$ cat src/rtl/drr_sched_pkg.sv
// Shared definitions for the deficit round robin scheduler: FSM encoding and
// the default sizing constants used by drr_sched.
package drr_sched_pkg;

  localparam int DRR_DEFAULT_QUANTUM = 1500;
  localparam int DRR_DEFICIT_WIDTH   = 20;

  typedef enum logic [1:0] {
    IDLE  = 2'd0,
    ADD   = 2'd1,
    TEST  = 2'd2,
    GRANT = 2'd3
  } drr_state_t;

endpackage

$ cat src/rtl/drr_sched_rr_first_valid.sv
// Rotating-priority search: returns the first set request at or after the
// start pointer, wrapping from the top index back to zero.
module rr_first_valid #(
  parameter int NUM_FIFO  = 4,
  parameter int SEL_WIDTH = $clog2(NUM_FIFO)
) (
  input  logic [NUM_FIFO-1:0]  req,
  input  logic [SEL_WIDTH-1:0] start,
  output logic [SEL_WIDTH-1:0] idx,
  output logic                 found
);

  // Walk the requests in rotated order; the earliest hit wins.
  always_comb begin
    logic [SEL_WIDTH-1:0] j;
    idx   = '0;
    found = 1'b0;
    j     = '0;
    for (int i = 0; i < NUM_FIFO; i++) begin
      j = SEL_WIDTH'((int'(start) + i) % NUM_FIFO);
      if (!found && req[j]) begin
        found = 1'b1;
        idx   = j;
      end
    end
  end

endmodule

$ cat src/rtl/drr_sched.sv
// Deficit round robin scheduler. Visits queues in rotating order, tops up the
// visited queue's deficit by its quantum and grants head packets while the
// deficit covers them. A grant lasts until the packet engine reports the last
// beat of that queue's packet.
module drr_sched
  import drr_sched_pkg::*;
#(
  parameter int NUM_FIFO        = 4,
  parameter int PKT_LEN_WIDTH   = 16,
  parameter int DEFICIT_WIDTH   = DRR_DEFICIT_WIDTH,
  parameter int DEFAULT_QUANTUM = DRR_DEFAULT_QUANTUM,
  parameter int SEL_WIDTH       = $clog2(NUM_FIFO)
) (
  input  logic                              clk,
  input  logic                              rst,
  input  logic [NUM_FIFO-1:0]               fifo_tvalid,
  input  logic [NUM_FIFO*PKT_LEN_WIDTH-1:0] fifo_packet_length,
  input  logic [NUM_FIFO-1:0]               pe_tlast,
  input  logic                              quantum_wr_en,
  input  logic [SEL_WIDTH-1:0]              quantum_wr_addr,
  input  logic [PKT_LEN_WIDTH-1:0]          quantum_wr_data,
  output logic [SEL_WIDTH-1:0]              sel_out,
  output logic                              en_out
);

  // One spare bit so the top-up carry is visible for saturation.
  localparam int SUM_W = DEFICIT_WIDTH + 1;

  drr_state_t               state, state_n;
  logic [SEL_WIDTH-1:0]     ptr, cur, pick;
  logic                     pick_found;
  logic [DEFICIT_WIDTH-1:0] deficit  [NUM_FIFO];
  logic [PKT_LEN_WIDTH-1:0] quantum  [NUM_FIFO];
  logic [PKT_LEN_WIDTH-1:0] head_len [NUM_FIFO];
  logic [PKT_LEN_WIDTH-1:0] len_r;
  logic                     deficit_ge;
  logic                     do_latch, do_add, do_clear, do_skip, do_grant, do_done;

  function automatic logic [DEFICIT_WIDTH-1:0] sat_add(
    input logic [DEFICIT_WIDTH-1:0] a,
    input logic [PKT_LEN_WIDTH-1:0] b
  );
    logic [SUM_W-1:0] s;
    s = SUM_W'(a) + SUM_W'(b);
    return s[DEFICIT_WIDTH] ? '1 : s[DEFICIT_WIDTH-1:0];
  endfunction

  function automatic logic [SEL_WIDTH-1:0] next_idx(input logic [SEL_WIDTH-1:0] i);
    return (int'(i) == NUM_FIFO - 1) ? '0 : i + 1'b1;
  endfunction

  rr_first_valid #(
    .NUM_FIFO  (NUM_FIFO),
    .SEL_WIDTH (SEL_WIDTH)
  ) u_rr (
    .req   (fifo_tvalid),
    .start (ptr),
    .idx   (pick),
    .found (pick_found)
  );

  // Split the flat length bus into per-queue head lengths.
  always_comb begin
    for (int i = 0; i < NUM_FIFO; i++) begin
      head_len[i] = fifo_packet_length[i*PKT_LEN_WIDTH +: PKT_LEN_WIDTH];
    end
  end

  assign deficit_ge = (SUM_W'(deficit[cur]) >= SUM_W'(head_len[cur]));

  // Next-state decode and one-cycle action strobes for the datapath.
  always_comb begin
    state_n  = state;
    do_latch = 1'b0;
    do_add   = 1'b0;
    do_clear = 1'b0;
    do_skip  = 1'b0;
    do_grant = 1'b0;
    do_done  = 1'b0;
    case (state)
      IDLE: begin
        if (pick_found) begin
          do_latch = 1'b1;
          state_n  = ADD;
        end
      end
      ADD: begin
        do_add  = 1'b1;
        state_n = TEST;
      end
      TEST: begin
        if (!fifo_tvalid[cur]) begin
          do_clear = 1'b1;
          state_n  = IDLE;
        end else if (deficit_ge) begin
          do_grant = 1'b1;
          state_n  = GRANT;
        end else begin
          do_skip = 1'b1;
          state_n = IDLE;
        end
      end
      GRANT: begin
        // Only the granted queue's last beat ends the grant; tvalid is ignored.
        if (pe_tlast[cur]) begin
          do_done = 1'b1;
          state_n = TEST;
        end
      end
      default: state_n = IDLE;
    endcase
  end

  // FSM state register.
  always_ff @(posedge clk) begin
    if (rst) state <= IDLE;
    else     state <= state_n;
  end

  // Round-robin pointer and registered grant outputs.
  always_ff @(posedge clk) begin
    if (rst) begin
      ptr     <= '0;
      sel_out <= '0;
      en_out  <= 1'b0;
    end else begin
      if (do_clear || do_skip) ptr <= next_idx(cur);
      if (do_grant)            sel_out <= cur;
      en_out <= (state_n == GRANT);
    end
  end

  // Current queue and granted length; only consumed after being loaded.
  always_ff @(posedge clk) begin
    if (do_latch) cur   <= pick;
    if (do_grant) len_r <= head_len[cur];
  end

  // Per-queue quantum table and deficit counters.
  always_ff @(posedge clk) begin
    if (rst) begin
      for (int i = 0; i < NUM_FIFO; i++) begin
        deficit[i] <= '0;
        quantum[i] <= PKT_LEN_WIDTH'(DEFAULT_QUANTUM);
      end
    end else begin
      // A write landing in the ADD cycle is seen by the following visit.
      if (quantum_wr_en) quantum[quantum_wr_addr] <= quantum_wr_data;
      if (do_add)        deficit[cur] <= sat_add(deficit[cur], quantum[cur]);
      else if (do_clear) deficit[cur] <= '0;
      else if (do_done)  deficit[cur] <= deficit[cur] - DEFICIT_WIDTH'(len_r);
    end
  end

endmodule

$ cat config.mk
export PLATFORM = asap7
export DESIGN_NAME = drr_sched
export DESIGN_NICKNAME = d
export VERILOG_FILES = /design/src/rtl/drr_sched_pkg.sv /design/src/rtl/drr_sched_rr_first_valid.sv /design/src/rtl/drr_sched.sv
export SDC_FILE = /design/constraint.sdc
export NUM_CORES = 1
export LEC_CHECK = 0
export BUFFER_PORTS_ARGS = -buffer_cell BUFx4_ASAP7_75t_R
export CAP_MARGIN = 20
export CORE_ASPECT_RATIO = 0.8
export CORE_UTILIZATION = 35
export CORNER = BC
export DETAILED_ROUTE_END_ITERATION = 6
export MAX_ROUTING_LAYER = M5
export PLACE_DENSITY = 0.54
export SYNTH_ARGS = -nofsm -noshare
export SYNTH_HDL_FRONTEND = slang
export SYNTH_HIERARCHICAL = 1
export SYNTH_MINIMUM_KEEP_SIZE = 0
export SYNTH_SLANG_ARGS = --single-unit
$ cat constraint.sdc
# times in ps, capacitances in fF
create_clock -name clk -period 718 [get_ports clk]
set_clock_uncertainty 20 [all_clocks]
set_input_delay 71.8 -clock clk [delete_from_list [all_inputs] [get_ports clk]]
set_output_delay 71.8 -clock clk [all_outputs]
set_load 10 [all_outputs]
$ cat asap7_excerpts/config.mk
# Some lines of asap7/config.mk
# The design's config.mk overrides what is set with ?=.
export DONT_USE_CELLS          = *x1p*_ASAP7* *xp*_ASAP7*
export DONT_USE_CELLS          += SDF* ICG*
export MIN_ROUTING_LAYER       ?= M2
export MIN_CLK_ROUTING_LAYER   ?= M4
export MAX_ROUTING_LAYER       ?= M7
$ cat asap7_excerpts/tech.lef
# Some lines of asap7/lef/asap7_tech_1x_201209.lef
LAYER M2
  TYPE ROUTING ;
  DIRECTION HORIZONTAL ;
  WIDTH 0.018 ;
  PITCH 0.045 0.036 ;
END M2
LAYER M3
  TYPE ROUTING ;
  DIRECTION VERTICAL ;
  PITCH 0.036 ;
  WIDTH 0.018 ;
END M3
LAYER M4
  TYPE ROUTING ;
  DIRECTION HORIZONTAL ;
  PITCH 0.048 ;
  WIDTH 0.024 ;
END M4
LAYER M5
  TYPE ROUTING ;
  DIRECTION VERTICAL ;
  PITCH 0.048 ;
  WIDTH 0.024 ;
END M5
LAYER M6
  TYPE ROUTING ;
  DIRECTION HORIZONTAL ;
  PITCH 0.064 ;
  WIDTH 0.032 ;
END M6
LAYER M7
  TYPE ROUTING ;
  DIRECTION VERTICAL ;
  PITCH 0.064 ;
  WIDTH 0.032 ;
  TYPE ROUTING ;
  DIRECTION VERTICAL ;
END M7
# Some lines of asap7/lef/asap7sc7p5t_28_R_1x_220121a.lef
SITE asap7sc7p5t
  CLASS CORE ;
  SIZE 0.054 BY 0.270 ;
END asap7sc7p5t
$ cat asap7_excerpts/setRC.tcl
# Some lines of asap7/setRC.tcl
# kohm/um and fF/um, for estimates until the routed wires are extracted.
set_layer_rc -layer M2 -resistance 4.62311E-02 -capacitance 1.84542E-01
set_layer_rc -layer M3 -resistance 3.63251E-02 -capacitance 1.53955E-01
set_layer_rc -layer M4 -resistance 2.03083E-02 -capacitance 1.89434E-01
set_layer_rc -layer M5 -resistance 1.93005E-02 -capacitance 1.71593E-01
set_layer_rc -layer M6 -resistance 1.18619E-02 -capacitance 1.76146E-01
set_layer_rc -layer M7 -resistance 1.25311E-02 -capacitance 1.47030E-01
set_wire_rc -signal -resistance 3.23151E-02 -capacitance 1.73323E-01
set_wire_rc -clock -resistance 5.13971E-02 -capacitance 1.44549E-01
$ cat asap7_excerpts/cells.lib
/* An excerpt, not the whole library; the values are those that the flow read. It holds, for a
   selection of cell families, the type with the most total area after synthesis of run 1. Some
   cells of the worst setup path after synthesis of run 1 are included. Some of that path's arcs
   have their delay table, in full. Where several tables fit an arc's edges, the slowest sets its
   delay; tables that set no delay on this path are left out. The other tables are samples, cut to
   their first index points. All files have the units and conditions of the first. Other cells,
   attributes and tables are omitted. */
/* asap7/lib/NLDM/asap7sc7p5t_AO_RVT_FF_nldm_211120.lib.gz */
library (asap7sc7p5t_AO_RVT_FF_nldm_211120) {
  delay_model : table_lookup;
  capacitive_load_unit (1,ff);
  leakage_power_unit : "1pW";
  time_unit : "1ps";
  voltage_unit : "1V";
  nom_temperature : 0;
  nom_voltage : 0.77;
  operating_conditions (PVT_0P77V_0C) {
    process : 1;
    temperature : 0;
    voltage : 0.77;
  }
  lu_table_template (delay_template_7x7_x1) {
    variable_1 : input_net_transition;
    variable_2 : total_output_net_capacitance;
  }
  cell (AO211x2_ASAP7_75t_R) {
    area : 0.23328;
    leakage_power () {
      value : 124.736;
    }
    pin (Y) {
      direction : output;
      function : "(A1 * A2) + (B) + (C)";
    }
    pin (A1) {
      direction : input;
      capacitance : 0.99904;
    }
    pin (A2) {
      direction : input;
      capacitance : 0.946684;
    }
    pin (B) {
      direction : input;
      capacitance : 0.903784;
    }
    pin (C) {
      direction : input;
      capacitance : 0.944065;
    }
  }
  cell (AO221x1_ASAP7_75t_R) {
    area : 0.1458;
    pin (Y) {
      direction : output;
      function : "(A1 * A2) + (B1 * B2) + (C)";
      timing () {
        related_pin : "A1";
        timing_sense : positive_unate;
        timing_type : combinational;
        when : "(A2 * !B1 * !B2 * !C)";
        cell_rise (delay_template_7x7_x1) {
          index_1 ("5, 10, 20, 40, 80, 160, 320");
          index_2 ("0.72, 1.44, 2.88, 5.76, 11.52, 23.04, 46.08");
          values ( \
            "19.8954, 22.4486, 26.8362, 34.8002, 50.096, 80.3609, 140.728", \
            "21.2331, 23.7897, 28.1903, 36.1575, 51.4489, 81.7186, 142.086", \
            "24.2668, 26.8135, 31.1992, 39.1627, 54.4565, 84.7277, 145.097", \
            "29.4002, 31.9914, 36.3843, 44.3529, 59.6784, 89.959, 150.341", \
            "36.5042, 39.1079, 43.5215, 51.5356, 66.9497, 97.2468, 157.639", \
            "46.2505, 49.058, 53.6182, 61.645, 76.9626, 107.578, 168.146", \
            "59.3909, 62.5544, 67.3898, 75.5694, 90.8972, 121.16, 181.65" \
          );
        }
      }
    }
    pin (A1) {
      direction : input;
      capacitance : 0.524398;
    }
    pin (A2) {
      direction : input;
      capacitance : 0.490212;
    }
    pin (B1) {
      direction : input;
      capacitance : 0.570435;
    }
    pin (B2) {
      direction : input;
      capacitance : 0.537586;
    }
    pin (C) {
      direction : input;
      capacitance : 0.534412;
    }
  }
}
/* asap7/lib/NLDM/asap7sc7p5t_INVBUF_RVT_FF_nldm_220122.lib.gz */
library (asap7sc7p5t_INVBUF_RVT_FF_nldm_211120) {
  lu_table_template (delay_template_7x7_x1) {
    variable_1 : input_net_transition;
    variable_2 : total_output_net_capacitance;
  }
  cell (BUFx2_ASAP7_75t_R) {
    area : 0.0729;
    pin (Y) {
      direction : output;
      function : "A";
      timing () {
        related_pin : "A";
        timing_sense : positive_unate;
        timing_type : combinational;
        cell_fall (delay_template_7x7_x1) {
          index_1 ("5, 10, 20, 40, 80, 160, 320");
          index_2 ("1.44, 2.88, 5.76, 11.52, 23.04, 46.08, 92.16");
          values ( \
            "13.3951, 15.6055, 19.421, 26.363, 39.8217, 66.6058, 120.096", \
            "15.033, 17.2451, 21.0313, 27.9712, 41.4448, 68.2199, 121.71", \
            "18.1586, 20.3794, 24.1683, 31.066, 44.5322, 71.325, 124.821", \
            "22.9131, 25.2633, 29.1814, 36.1697, 49.6531, 76.4239, 129.922", \
            "29.5341, 32.0679, 36.0939, 43.2757, 56.7233, 83.4518, 136.725", \
            "38.7051, 41.5085, 45.8997, 53.2235, 66.7106, 93.3994, 146.873", \
            "51.8613, 55.0698, 59.9474, 67.7138, 81.4166, 108.192, 161.789" \
          );
        }
      }
    }
    pin (A) {
      direction : input;
      capacitance : 0.577042;
    }
  }
  cell (INVx1_ASAP7_75t_R) {
    area : 0.04374;
    pin (Y) {
      direction : output;
      function : "!A";
      timing () {
        related_pin : "A";
        timing_sense : negative_unate;
        timing_type : combinational;
        cell_fall (delay_template_7x7_x1) {
          index_1 ("5, 10, 20, 40, 80, 160, 320");
          index_2 ("0.72, 1.44, 2.88, 5.76, 11.52, 23.04, 46.08");
          values ( \
            "4.69356, 6.37879, 9.72935, 16.3992, 29.7051, 56.2699, 109.458", \
            "5.91043, 7.93671, 11.3697, 17.9746, 31.2557, 57.8164, 110.967", \
            "7.4414, 10.1602, 14.3589, 21.2492, 34.4354, 61.0358, 114.182", \
            "9.35102, 13.0167, 18.6943, 27.2499, 40.9069, 67.4718, 120.526", \
            "11.6061, 16.525, 24.021, 35.6269, 53.035, 80.1167, 133.667", \
            "14.0438, 20.6049, 30.6629, 45.8437, 69.4384, 104.651, 159.314", \
            "15.9662, 24.7547, 38.2493, 58.9832, 90.5531, 137.12, 207.424" \
          );
        }
      }
    }
    pin (A) {
      direction : input;
      capacitance : 0.683716;
    }
  }
}
/* asap7/lib/NLDM/asap7sc7p5t_SIMPLE_RVT_FF_nldm_211120.lib.gz */
library (asap7sc7p5t_SIMPLE_RVT_FF_nldm_250407) {
  cell (AND2x2_ASAP7_75t_R) {
    area : 0.08748;
    cell_leakage_power : 91.3895;
    leakage_power () {
      value : 91.3895;
    }
    pin (Y) {
      direction : output;
      function : "(A * B)";
    }
    pin (A) {
      direction : input;
      capacitance : 0.565527;
    }
    pin (B) {
      direction : input;
      capacitance : 0.577011;
    }
  }
}
/* asap7/lib/NLDM/asap7sc7p5t_SEQ_RVT_FF_nldm_220123.lib */
library (asap7sc7p5t_SEQ_RVT_FF_nldm_220123) {
  power_lut_template (passive_power_template_7x1) {
    variable_1 : input_transition_time;
  }
  cell (DFFHQNx1_ASAP7_75t_R) {
    area : 0.2916;
    leakage_power () {
      value : 150.698;
    }
    pin (QN) {
      direction : output;
      function : "IQN";
    }
    pin (CLK) {
      direction : input;
      capacitance : 0.52201;
      internal_power () {
        when : "(!D * !QN)";
        fall_power (passive_power_template_7x1) {
          index_1 ("5, 10");
          values ( \
            "0.729938, 0.724046" \
          );
        }
      }
    }
    pin (D) {
      direction : input;
      capacitance : 0.62135;
    }
    ff (IQN,IQNN) {
      clocked_on : "CLK";
      next_state : "!D";
    }
  }
}
* Word-level counts from Yosys, hierarchy flattened *
Memory sizes are Yosys's and may differ from the RTL's. A register that Yosys moved wholly into a read port is not among the register bits.
Cells that the tools add are included.

word-level totals
  memories kept = 2
  output and inout bits = 3
  bits in latches = 0
  memory bits (read-only) = 0
  flip-flop bits (word level) = 25
  memory bits (writable) = 144
  bits of input ports = 93

memories
  memory   words  width  rd ports  clocked after memory_dff  write ports  RTL line         RTL
  deficit  4      20     1         1                         4            drr_sched.sv:32  logic [DEFICIT_WIDTH-1:0] deficit [NUM_FIFO];
  quantum  4      16     1         1                         4            drr_sched.sv:33  logic [PKT_LEN_WIDTH-1:0] quantum [NUM_FIFO];

operators by class
  equal/unequal tests = 5
  shift operators = 0
  muxes and demuxes = 70
  reduce and logical (&&, ||, !) cells = 10
  add/sub/neg operators = 6
  order comparisons = 7
  $mul = 0
  divide/modulo/power cells = 0
  bitwise operators = 3

operators by type and width
  operator                                                    count
  2-to-1 mux 20 bit                                           4
  2-to-1 mux 16 bit                                           3
  2-to-1 mux 1 bit                                            42
  binary-select mux 16 bit (select 2 bit)                     1
  2-to-1 mux 2 bit                                            13
  adder 20 x 16 -> 21 bit                                     1
  greater-or-equal comparator 20 x 16 -> 1 bit                1
  OR reduction 20 bit                                         1
  subtractor 20 x 16 -> 20 bit                                1
  OR reduction 16 bit                                         1
  less-than comparator 2 x 3 -> 1 bit, second input constant  5
  binary-select mux 1 bit (select 2 bit)                      6
  case mux 2 bit (4 select lines)                             1
  == test 2 bit, second input constant                        3
  adder 2 x 1 -> 2 bit, second input constant                 2
  adder 2 bit, second input constant                          2
  == test 2 x 1 -> 1 bit, second input constant               2
  greater-or-equal comparator 3 bit, second input constant    1
  logical AND 1 bit                                           3
  zero test 1 bit                                             3
  inverter 2 -> 3 bit                                         1
  zero test 2 bit                                             1
  bitwise OR 1 bit                                            2
  logical OR 1 bit                                            1

* Longest topological paths before layout *
Gate-level depths: netlist of run 1.

  word-level depth = 15
  mapped depth = 19
  mapped depth without buffers = 15

* By module *
The synthesis of run 1 kept the hierarchy.

by module, submodules not included
  module          times used  area an instance (µm²)  cells an instance
  drr_sched       1           179.407                 1,377
  rr_first_valid  1           1.210                   13

* Least setup slack after synthesis of run 1 *
OpenSTA, ideal clock, no wires.

  kind = register -> register
  start = register (tool-made name)
  end = memory deficit[3][13] in the netlist's numbering
  arrival = 382.2 ps
  path slack = 300.5 ps
  cell stages (with the launch flop) = 17
  setup time = 15.4 ps
  period minus slack after synthesis = 417.5 ps
  data required time = 682.6 ps
  cells stage by stage = DFFHQNx1 BUFx6f INVx2 BUFx2 OA211x2 AOI21x1 INVx1 FAx1 FAx1 OA31x2 AO221x1 AO221x1 AO21x1 AO21x1 XOR2x2 AND2x2 AO221x1

RTL lines
  item              RTL line
  end: declaration  drr_sched.sv:32

* Cells and area after synthesis of run 1, for the excerpt's cell types *
cells by type
  cell              count  area (µm²)
  DFFHQNx1          171    49.864
  AO211x2           46     10.731
  AND2x2            102    8.923
  BUFx2             70     5.103
  INVx1             114    4.986
  AO221x1           29     4.228
  other types (41)  858    96.782
  total             1,390  180.617

* Cell delays on the worst setup path before layout of run 1 *
OpenSTA, ideal clock, no wires.

start of the path
  kind = register -> register
  launch clock arrival = 0.0 ps

arcs
  cell      arc        edge in and out  slew at the input (ps)  load (fF)  arc delay (ps)
  DFFHQNx1  CLK -> QN  rise -> rise     0.0                     1.33       35.1
  BUFx6f    A -> Y     rise -> rise     16.7                    7.47       17.0
  INVx2     A -> Y     rise -> fall     11.1                    1.91       6.4
  BUFx2     A -> Y     fall -> fall     7.5                     8.03       22.9
  OA211x2   C -> Y     fall -> fall     22.7                    1.24       32.5
  AOI21x1   B -> Y     fall -> rise     10.8                    3.83       17.4
  INVx1     A -> Y     rise -> fall     27.6                    2.24       13.9
  FAx1      B -> CON   fall -> rise     17.2                    3.44       32.8
  FAx1      CI -> CON  rise -> fall     55.2                    2.58       32.0
  OA31x2    A1 -> Y    fall -> fall     42.7                    0.49       20.6
  AO221x1   A2 -> Y    fall -> fall     7.7                     1.65       24.9
  AO221x1   B1 -> Y    fall -> fall     14.0                    1.69       24.6
  AO21x1    A1 -> Y    fall -> fall     13.5                    2.73       22.4
  AO21x1    A1 -> Y    fall -> fall     16.6                    1.08       18.7
  XOR2x2    B -> Y     fall -> rise     9.0                     0.58       23.5
  AND2x2    B -> Y     rise -> rise     6.5                     2.17       16.3
  AO221x1   A1 -> Y    rise -> rise     10.9                    0.62       21.2

at the end point
  arrival = 382.2 ps
  data required time = 682.6 ps
  path slack = 300.5 ps

==> results of run 1 <==
worst paths after layout:
path	slack, ps	cells past startpoint	startpoint	end
worst min-delay path	10	2	quantum_wr_data[6]	quantum[2][6]$_SDFFCE_PN1P_
worst max register to register	169	10	flop	deficit[3][14]$_DFFE_PP_
worst min register to register	15	1	deficit[1][7]$_SDFFCE_PN0P_	deficit[1][7]$_SDFFCE_PN0P_
worst max-delay path	169	10	flop	deficit[3][14]$_DFFE_PP_
worst reg2reg max path, stage by stage (launching register included):
cell and delay (ps):
DFFHQNx2 50, INVx4 22, AOI211x1 190, OR2x2 45, NOR2x1 18, OR3x1 19
AO221x1 34, OAI21x1 45, AND2x2 42, OR4x1 35, AO221x1 26
cell families (layout without fill, tap and decap cells):
logic type	Yosys count	count (layout)	share of synthesized area
AOI/OAI and AO/OA	536	536	0.3865
adders and majority gates	28	28	0.02155
and+or+nand+nor	395	395	0.1992
DFF	171	171	0.2761
buffers and inverters	213	254	0.07491
xor gates and xnor gates	47	47	0.04173
routing by layer:
layer | vias up | part of all wire | global-route usage
M1 | 5046 | - | -
M2 | 7643 | 0.43 | 0.2226
M3 | 649 | 0.48 | 0.1776
M4 | 112 | 0.071 | 0.02190
M5 | 0 | 0.023 | 0.01787
M6 | 0 | 0 | -
M7 | - | 0 | -
layout make-up:
cell class                 count  area share
multi-input combinational   1006      0.5974
sequential                   171      0.2543
timing repair buffer         103     0.05357
clock inverter                 5    0.003344
clock buffer                  27     0.03663
inverter                     119     0.02705
tap                          186     0.02764
where the power goes:
group	switching, mW	internal (mW)
clock	0.165	0.286
combinational	0.975	0.905
sequential	0.0955	0.494
placed cells by master, fill, tap and decap left out, types with 8 or more instances in the layout:
cell type / instances
DFFHQNx1: 168
INVx1: 114
AND2x2: 102
AO21x1: 98
NAND2x1: 97
BUFx4: 95
OA21x2: 79
OA211x2: 64
NOR2x1: 50
AND3x1: 49
OAI21x1: 47
AO211x2: 46
OAI22x1: 45
AOI21x1: 37
OR2x2: 36
XNOR2x2: 35
AO221x1: 29
AOI211x1: 25
MAJx2: 25
OR3x1: 23
AOI22x1: 17
BUFx16f: 16
AND4x1: 12
XOR2x2: 12
AO22x1: 10
AO32x1: 10
OA22x2: 9
NAND3x1: 8
cells in the mapped netlist, types with 35 or more instances:
master    number  area share
AO21x1        98       0.047
DFFHQNx1     171        0.28
NAND2x1       97       0.047
XNOR2x2       35       0.031
AOI21x1       37       0.024
INVx1        114       0.028
OA21x2        79       0.045
NOR2x1        50       0.024
OR2x2         36       0.017
BUFx2         70       0.028
OAI21x1       47       0.030
OA211x2       64       0.041
AND3x1        49       0.024
OAI22x1       45       0.036
AO211x2       46       0.059
AND2x2       102       0.049
stage by stage:
stage | utilization | cells | setup slack (ps) | hold slack, ps | instance area, sq um
6_report | 0.3878 | 1617 | 169.2 | 9.560 | 196.2
5_1_grt | 0.3878 | 1617 | 151.2 | 7.784 | 196.2
3_3_place_gp | 0.3720 | 1584 | 176.0 | 13.95 | 188.2
2_1_floorplan | - | 1390 | 300.5 | 13.41 | 180.6
3_5_place_dp | 0.3723 | 1585 | 175.2 | 14.76 | 188.4
4_1_cts | 0.3878 | 1617 | 173.2 | 6.913 | 196.2
registers in the layout, indices dropped and copies added, names as in the netlist, named ones only:
signal and count:
cur 2, en_out 1, sel_out 2, quantum 64
len_r 16, ptr 2, state 2, deficit 80
==> results by group, run 1 <==
Status
  – Run status: finished, violations left
  – Failing checks: slew limit

Die
  – I/O pin total: between 90 and 100
  – Horiz. Die Dim: roughly 27 um
  – Die area: around 610 sq um
  – Die span in y: approximately 22 um
  – Core area: 506.0 sq um
  – Site Rows: 74
  – Initial Util: 0.3569

Clock network
  – CTS Buf Count: 17
  – Skew-Pair Late Insertion Delay: roughly 63 ps
  – CTS tree: done
  – Post-cts sizing count: 0
  – Clk buf depth: 2
  – Setup bufs post-CTS: 0
  – CTS H-Tree Depth: 4
  – CTS root buf: BUFx8
  – CTS Hold Buffers Added: 0
  – Worst-path clk slew: roughly 11 ps
  – Sink Count: about 170

Layout
  – Area of the multi-input gates: around 120 sq um
  – # diodes: 0
  – Share of layout cells above drive strength 1: 0.3983
  – Fillers: 2482
  – Final-stage net count: roughly 1500
  – FF+latch area: about 50 sq um
  – Syn-to-layout area delta: 8.638%

Logic synthesis
  – Mapped cell area: approximately 180 sq um
  – Mean Syn Cell Area: between 0.1 and 0.15 sq um
  – FF+latch count, synth: approximately 170
  – Sequential fraction of the synthesis area: 0.2761
  – Cell count after synthesis: about 1400
  – Syn Nets: between 1000 and 1500
  – Synth warnings: 33
  – Asr flop ratio synth: 0
  – Dominant synthesized flop cell: DFFHQNx1
  – Netlist cell types: 47

Timing
  – # setup viols final: 0
  – TNS Setup: 0 ps
  – RSZ-0062 raised after global routing: no
  – Worst relative slew slack: -0.03238
  – Hold Vio Cnt, Final: 0
  – Final worst path period share: 0.7644
  – Slew @ Worst Pin: about 330 ps
  – Fmax: ~1.8 GHz
  – Final Max Tran Viols: 13
  – Final critical-path required period: ~550 ps

GRT
  – Largest net degree at the start of global routing: between 70 and 80
  – Grt ovf: 0
  – Vias in the first global route: about 12000
  – First-pass GRT wire length: ~6.9 mm
  – Tot GR Track Use: 0.1178

Worst setup path
  – Crit path cell chain: INVx4, AOI211x1, OR2x2, NOR2x1, OR3x1, AO221x1, OAI21x1, AND2x2, OR4x1, AO221x1
  – Top cell by count, worst path: AO221x1
  – Top delay family on crit path: compound AO/OA/AOI/OAI gates
  – CP max stage cell: AOI211x1
  – WP buf/inv: 1
  – Max FO, Critical Path: just over 60
  – Worst endpoint required time: between 700 and 800 ps
  – Setup CP Type: flop to flop
  – CP Launch Type: flop
  – Worst setup EP type: flop
  – Slowest Stage Delay on Critical Path: 87 ps
  – Worst path arrival time: just under 600 ps

Power
  – Design Power: 2.919 mW
  – Leak: between 100 and 150 nW
  – VDD IR-drop max: approximately 4.2 mV
  – PwrDens: 14880 nW/um^2

Placed design
  – Post-DP HPWL: roughly 3.5 mm
  – GPL Wtd Cong: between 0.6 and 0.7
  – IO buf count: 95

Drt
  – DRT M2 WL: slightly above 2 mm
  – DR WL/cell: around 2.9 um
  – Detailed-route DRC error count: 0
  – Via count: 13450
  – Via density per instance: roughly 8.3
  – Post-route ant nets: 0
  – Drt first pass iters: 4
  – Initial DRC count: 292
  – Post-Route WL: roughly 4.7 mm
  – M4 wire len: ~330 um
  – M3 wire length: ~2.2 mm

Worst hold path
  – Worst Hold Class: primary input to flop

Run
  – Max Cap Viol: 0
No activity file was read; power rests on OpenSTA's default activity.
==> inputs of run 2 (changes only) <==
- clock period: 718 -> 520 ps (I/O delays scaled with it)
==> run 2 against run 1 <==
Against the previous run:
- the flow now finishes without violations
- sequential cell count unchanged
- register-to-register slack got worse by 120 ps
- global-route usage increased by 0.43 points
- sequential share of layout area decreased by 0.39 points
- clock-buffer cell count unchanged
- maximum frequency increased by 16%
- via count increased by 0.67%
- final area increased by 1.5%
- core utilization increased by 0.60 points
- largest cell class unchanged
- highest routed layer unchanged
==> results by group, run 2 (synthesis results as in run 1) <==
Status
  – Run status: finished, final reports clean

Clock network
  – Skew-Pair Late Insertion Delay: 63 ps (about the same)
  – Worst-path clk slew: 11 ps (about the same)
  – CTS tree: done
  – Setup bufs post-CTS: 0 (unchanged)
  – CTS H-Tree Depth: 4 (unchanged)
  – CTS Buf Count: 17 (unchanged)
  – Sink Count: 171 (unchanged)
  – CTS root buf: BUFx8
  – Clk buf depth: 2 (unchanged)

Layout
  – Finished Cell Area: 199.2 sq um (+1.5%)
  – Core Util, Final: 0.3937 (+0.005964)
  – Syn-to-layout area delta: 10.31%
  – Most frequent cells in the layout: 168 x DFFHQNx1, 114 x INVx1, 102 x AND2x2, 98 x AO21x1, 97 x NAND2x1
  – Biggest regs: deficit x80, quantum x64, len_r x16
  – Register with the most flip-flops: deficit
  – Final non-filler cell total: 1653 (+2.2%)
  – Commonest non-fill, non-tap cell in the layout: DFFHQNx1
  – Share of layout cells above drive strength 1: 0.4131 (+0.01477)
  – Final-stage net count: 1550 (+2.4%)
  – Largest register FFs: 80 (unchanged)
  – # diodes: 0 (unchanged)

Drt
  – M4 wire len: 375 um (+13%)
  – Detailed-route DRC error count: 0 (unchanged)
  – Via count: 13540 (+0.67%)
  – Drt first pass iters: 4 (unchanged)
  – Via density per instance: 8.191 (-1.5%)
  – Post-route ant nets: 0 (unchanged)
  – M3 wire length: 2.307 mm (+3.2%)
  – Initial DRC count: 311 (+6.5%)
  – DRT M2 WL: 2.079 mm (+3.1%)
  – Post-Route WL: 4.880 mm (+4.0%)
  – DR WL/cell: 2.952 um (+1.8%)

Timing
  – # setup viols final: 0 (unchanged)
  – Worst-case hold slack: 2.182 ps (-7.378 ps)
  – Final worst path period share: 0.9094 (+0.1450)
  – TNS Setup: 0 ps (unchanged)
  – Final worst-path setup slack: 47.12 ps (-122.0 ps)
  – RSZ-0062 raised after global routing: no
  – Final critical-path required period: 472.9 ps (-75.97 ps)
  – Hold Vio Cnt, Final: 0 (unchanged)
  – Fmax: 2.115 GHz (+16%)
  – Worst relative slew slack: 0.4296 (+0.4620)
  – Final Max Tran Viols: 0 (-13)
  – Slew @ Worst Pin: 182.5 ps (-147.8 ps)

Run
  – Max Cap Viol: 0 (unchanged)

Power
  – Design Power: 4.081 mW (+40%)
  – PwrDens: 20480 nW/um^2 (+38%)
  – Leak: 130.3 nW (+2.2%)
  – VDD IR-drop max: 6.080 mV (+45%)

GRT
  – Grt ovf: 0 (unchanged)
  – First-pass GRT wire length: 7.091 mm (+2.8%)
  – Tot GR Track Use: 0.1220 (+0.004261)
  – Vias in the first global route: 11930 (+1.7%)
  – Largest net degree at the start of global routing: 64 (-9.9%)

Placed design
  – Pre-CTS setup slack: 70.31 ps (-104.9 ps)
  – Post-DP HPWL: 3.641 mm (+5.2%)
  – Placed cell count: 1604 (+1.2%)
  – Placement Cell Area: 190.2 sq um (+0.94%)
  – GPL Wtd Cong: 0.6663 (+3.5%)
  – IO buf count: 95 (unchanged)

Worst setup path
  – Worst Reg-to-Reg Cells: 13 (+3)
  – Worst setup EP type: flop
  – CP Launch Type: flop
  – Critical R2R Capture: deficit[3][2]$_DFFE_PP_
  – Worst endpoint required time: 556 ps (-199 ps)
  – Max FO, Critical Path: 34 (-44%)
  – Reg2reg setup slack: 47 ps (-122 ps)
  – Worst path arrival time: 509 ps (-77 ps)
  – Setup CP Type: flop to flop

Die
  – Die span in y: 22.32 um (unchanged)
  – Core area: 506.0 sq um (unchanged)
  – Site Rows: 74 (unchanged)
  – Die area: 611.5 sq um (unchanged)
  – Horiz. Die Dim: 27.40 um (unchanged)
  – I/O pin total: 96 (unchanged)
  – Initial Util: 0.3569 (unchanged)

Worst hold path
  – Hold Startpoint: quantum_wr_data[10]
  – Worst Hold Path EP: quantum[2][10]$_SDFFCE_PN1P_
  – Worst Hold Class: primary input to flop
  – Hold path depth: 3 (+1)
-- run 2: layer usage --
layer | global-route usage | vias up | share of wire
M7 | - | - | 0
M6 | - | 0 | 0
M5 | 0.01859 | 0 | 0.024
M4 | 0.02708 | 119 | 0.077
M3 | 0.1825 | 688 | 0.47
M2 | 0.2282 | 7615 | 0.43
M1 | - | 5118 | -
-- run 2: cell type report --
class                      instances  area, sq um
multi-input combinational       1006        117.2
tap                              186        5.424
fill                            2516        306.8
clock buffer                      27        7.377
sequential                       171        49.91
inverter                         119        5.307
clock inverter                     5       0.4666
timing repair buffer             139        13.53
-- run 2: repair_timing --
item | 4_1_cts | 5_1_grt
endpoints found under the hold margin | 57 | 0
gates resized for setup | 0 | 0
hold buffers | 17 | 0
-- run 2: power by group --
| part | leakage (nW) | switching (mW) | internal [mW] |
|---|---|---|---|
| combinational | 95.7 | 1.41 | 1.26 |
| clock | 7.68 | 0.229 | 0.409 |
| sequential | 26.9 | 0.0969 | 0.681 |
-- run 2: how the worst max path moves through the flow --
stage / end / slack [ps]
CTS: deficit[0][3]$_SDFFCE_PN0P_ / 67
global placement: deficit[3][2]$_DFFE_PP_ / 69
detailed placement: deficit[3][2]$_DFFE_PP_ / 70
floorplan: deficit[3][13]$_DFFE_PP_ / 102
finish: deficit[3][2]$_DFFE_PP_ / 47
global route: deficit[3][2]$_DFFE_PP_ / 46
-- run 2: critical path, cell delays in order, from the launching register on --
cell,delay (ps)
DFFHQNx2,58
BUFx6f,25
BUFx3,46
AND2x2,29
AO211x2,24
NAND2x2,17
XNOR2x2,33
AND4x1,20
AOI211x1,18
OAI21x1,38
BUFx3,31
AO21x1,21
AO221x1,22
OA211x2,26
==> inputs of run 3 (changes only) <==
- ABC_AREA: unset -> 1
- BUFFER_PORTS_ARGS: -buffer_cell BUFx4_ASAP7_75t_R -> unset
- CTS_BUF_LIST: unset -> BUFx4_ASAP7_75t_R
- DONT_BUFFER_PORTS: unset -> 1
- PLACE_DENSITY: 0.54 -> 0.52
==> run 3 against run 2 <==
Against the previous run:
- combinational power about the same
- sequential cell count unchanged
- critical endpoint is now len_r[12]$_DFFE_PP_
- global-route usage decreased by 1.1 points
- core utilization decreased by 1.0 points
- final area decreased by 0.67%
- worst hold slack improved by 3.5 ps
- highest routed layer unchanged
- non-clock buffer count increased by 18
- maximum frequency increased by 6.7%
==> results by group, run 3 <==
Clock network
  – Clk buf depth: 2 (unchanged)
  – CTS root buf: BUFx4
  – Post-cts sizing count: 0 (unchanged)
  – Skew-Pair Late Insertion Delay: 66 ps (+3 ps)
  – Setup bufs post-CTS: 0 (unchanged)
  – Worst-path clk slew: 25 ps (+14 ps)
  – CTS tree: done
  – CTS H-Tree Depth: 4 (unchanged)
  – CTS Buf Count: 17 (unchanged)
  – CTS Hold Buffers Added: 141 (+124)
  – Sink Count: 171 (unchanged)

Status
  – Run status: finished, final reports clean

Worst setup path
  – Top delay family on crit path: simple AND/OR/NAND/NOR gates
  – CP max stage cell: DFFHQNx1
  – Crit path cell chain: NOR2x1, INVx1, OAI22x1, BUFx2, NOR2x1, XOR2x2, NAND2x1, NOR2x1, NAND3x1, AOI21x1, OAI21x1, AOI21x1, NAND2x2, NAND2x1, NAND2x1
  – Setup CP Type: flop to flop
  – Worst endpoint required time: 555 ps (-2 ps)
  – Max FO, Critical Path: 16 (-53%)
  – Worst Reg-to-Reg Cells: 15 (+2)
  – Worst path arrival time: 478 ps (-31 ps)
  – Slowest Stage Delay on Critical Path: 68 ps (+10 ps)
  – Worst setup EP type: flop
  – CP Launch Type: flop
  – WP buf/inv: 2 (-1)
  – Critical path depth: 15 (+2)

Timing
  – # setup viols final: 0 (unchanged)
  – Final worst path period share: 0.8521 (-0.05727)
  – Final Max Tran Viols: 0 (unchanged)
  – Slew @ Worst Pin: 149.5 ps (-33.04 ps)
  – TNS Setup: 0 ps (unchanged)
  – Worst relative slew slack: 0.5329 (+0.1032)
  – RSZ-0062 raised after global routing: no
  – Hold Vio Cnt, Final: 0 (unchanged)
  – Fmax: 2.257 GHz (+6.7%)
  – Final critical-path required period: 443.1 ps (-29.78 ps)

Drt
  – DR WL/cell: 2.342 um (-21%)
  – Initial DRC count: 189 (-39%)
  – Drt first pass iters: 4 (unchanged)
  – Post-route ant nets: 0 (unchanged)
  – Via count: 13100 (-3.3%)
  – Post-Route WL: 4.292 mm (-12%)
  – Detailed-route DRC error count: 0 (unchanged)
  – Via density per instance: 7.145 (-13%)

Power
  – Leak: 120.1 nW (-7.8%)
  – PwrDens: 18910 nW/um^2 (-7.7%)
  – VDD IR-drop max: 4.190 mV (-31%)

Logic synthesis
  – Synth warnings: 33 (unchanged)
  – Dominant synthesized flop cell: DFFHQNx1
  – Post-synth top area cell: DFFHQNx1
  – Asr flop ratio synth: 0 (unchanged)
  – Sequential fraction of the synthesis area: 0.2726 (-0.003520)
  – Syn Nets: 1618 (+8.9%)
  – Yosys top cell area share: 0.2726 (-0.003520)
  – Mapped cell area: 183.0 sq um (+1.3%)
  – Ranking of synthesized cells by area: DFFHQNx1 27%, NOR2x1 9.4%, OAI21x1 9.1%
  – Top post-synthesis cells by count: 214 x INVx1, 196 x NOR2x1, 179 x NAND2x1
  – Most common cell in the synthesized netlist: INVx1
  – Mean Syn Cell Area: 0.1202 sq um (-7.5%)
  – FF+latch count, synth: 171 (unchanged)
  – Cell count after synthesis: 1522 (+9.5%)
  – Netlist cell types: 40 (-15%)

Layout
  – Most frequent cells in the layout: 214 x INVx1, 196 x NOR2x1, 179 x NAND2x1, 169 x DFFHQNx1, 144 x BUFx2
  – Biggest regs: deficit x80, quantum x64, len_r x16
  – Commonest non-fill, non-tap cell in the layout: INVx1
  – Final-stage net count: 1728 (+11%)
  – Finished Cell Area: 197.9 sq um (-0.67%)
  – Register with the most flip-flops: deficit
  – # diodes: 0 (unchanged)
  – Share of layout cells above drive strength 1: 0.2298 (-0.1833)
  – Fillers: 2597 (+3.2%)
  – Syn-to-layout area delta: 8.168%
  – Largest register FFs: 80 (unchanged)

GRT
  – First-pass GRT wire length: 6.547 mm (-7.7%)
  – Tot GR Track Use: 0.1106 (-0.01145)
  – Largest net degree at the start of global routing: 56 (-13%)
  – Grt ovf: 0 (unchanged)
  – Vias in the first global route: 12080 (+1.3%)

Die
  – Die span in y: 22.45 um (+0.59%)
  – I/O pin total: 96 (unchanged)
  – Initial Util: 0.3545 (-0.002478)
  – Die area: 618.7 sq um (+1.2%)
  – Horiz. Die Dim: 27.56 um (+0.59%)
  – Core area: 516.1 sq um (+2.0%)
  – Site Rows: 75 (+1.4%)

Placed design
  – Post-DP HPWL: 3.128 mm (-14%)
  – GPL Wtd Cong: 0.6068 (-8.9%)
  – IO buf count: 0 (-100%)
  – Placement Cell Area: 182.5 sq um (-4.0%)

Run
  – Max Cap Viol: 0 (unchanged)

Worst hold path
  – Worst Hold Class: primary input to flop
  – Hold path depth: 5 (+2)
run 3: cell type report:
class,count,area [sq um],area share
inverter,226,10.25,0.05179
multi-input combinational,1059,115.6,0.5840
clock buffer,17,1.735,0.008767
tap,188,5.482,0.02770
sequential,171,49.89,0.2521
clock inverter,15,3.164,0.01599
timing repair buffer,157,11.81,0.05968
run 3: logic make-up after synthesis:
family                     Yosys count  synth area share
buffers and inverters              292           0.09579
and+or+nand+nor                    529            0.2761
xor gates and xnor gates            47           0.04144
AOI/OAI and AO/OA                  479            0.3100
adders and majority gates            4          0.004064
DFF                                171            0.2726
run 3: worst min-delay path, delay by kind of cell:
kind,cells,cell delay (ps)
AO/OA/AOI/OAI,1,7
buffers and inverters,4,45
run 3: per-stage QoR:
stage | hold slack (ps) | utilization | std cells | power [mW] | setup WS (ps)
after floorplan | 13.30 | - | 1522 | 3.155 | 145.3
after detailed placement | 15.03 | 0.3536 | 1657 | 3.345 | 95.89
after CTS | 0.1224 | 0.3830 | 1830 | 3.758 | 83.46
after global placement | 14.67 | 0.3536 | 1657 | 3.338 | 101.3
final | 5.721 | 0.3834 | 1833 | 3.741 | 76.90
after global routing | 0.02057 | 0.3834 | 1833 | 3.894 | 60.40
run 3: metal layers:
layer  wire length (um)  vias to the layer above  global-route usage
M5                  132                        0             0.02359
M4                  239                      133             0.02004
M2                 1871                     7235              0.2050
M6                    0                        0                   -
M3                 2047                      545              0.1654
M7                    0                        -                   -
M1                    -                     5183                   -
run 3: path summary, 6_finish.rpt:
| check | to | slack, ps | startpoint |
|---|---|---|---|
| worst min-delay path | quantum[1][7]$_SDFFCE_PN1P_ | 6 | quantum_wr_data[7] |
| worst max-delay path | len_r[12]$_DFFE_PP_ | 77 | cur[1]$_DFFE_PP_ |
| worst max register to register | len_r[12]$_DFFE_PP_ | 77 | cur[1]$_DFFE_PP_ |
| worst min register to register | quantum[1][8]$_SDFFCE_PN1P_ | 16 | quantum[1][8]$_SDFFCE_PN1P_ |
run 3: where the power goes:
| part | leakage [nW] | switching (mW) | internal, mW | total [mW] |
|---|---|---|---|---|
| Sequential | 26.8 | 0.0736 | 0.646 | 0.720 |
| Combinational | 90.2 | 1.65 | 1.01 | 2.67 |
| Clock | 3.09 | 0.241 | 0.114 | 0.355 |
| Total | 120 | 1.97 | 1.77 | 3.74 |
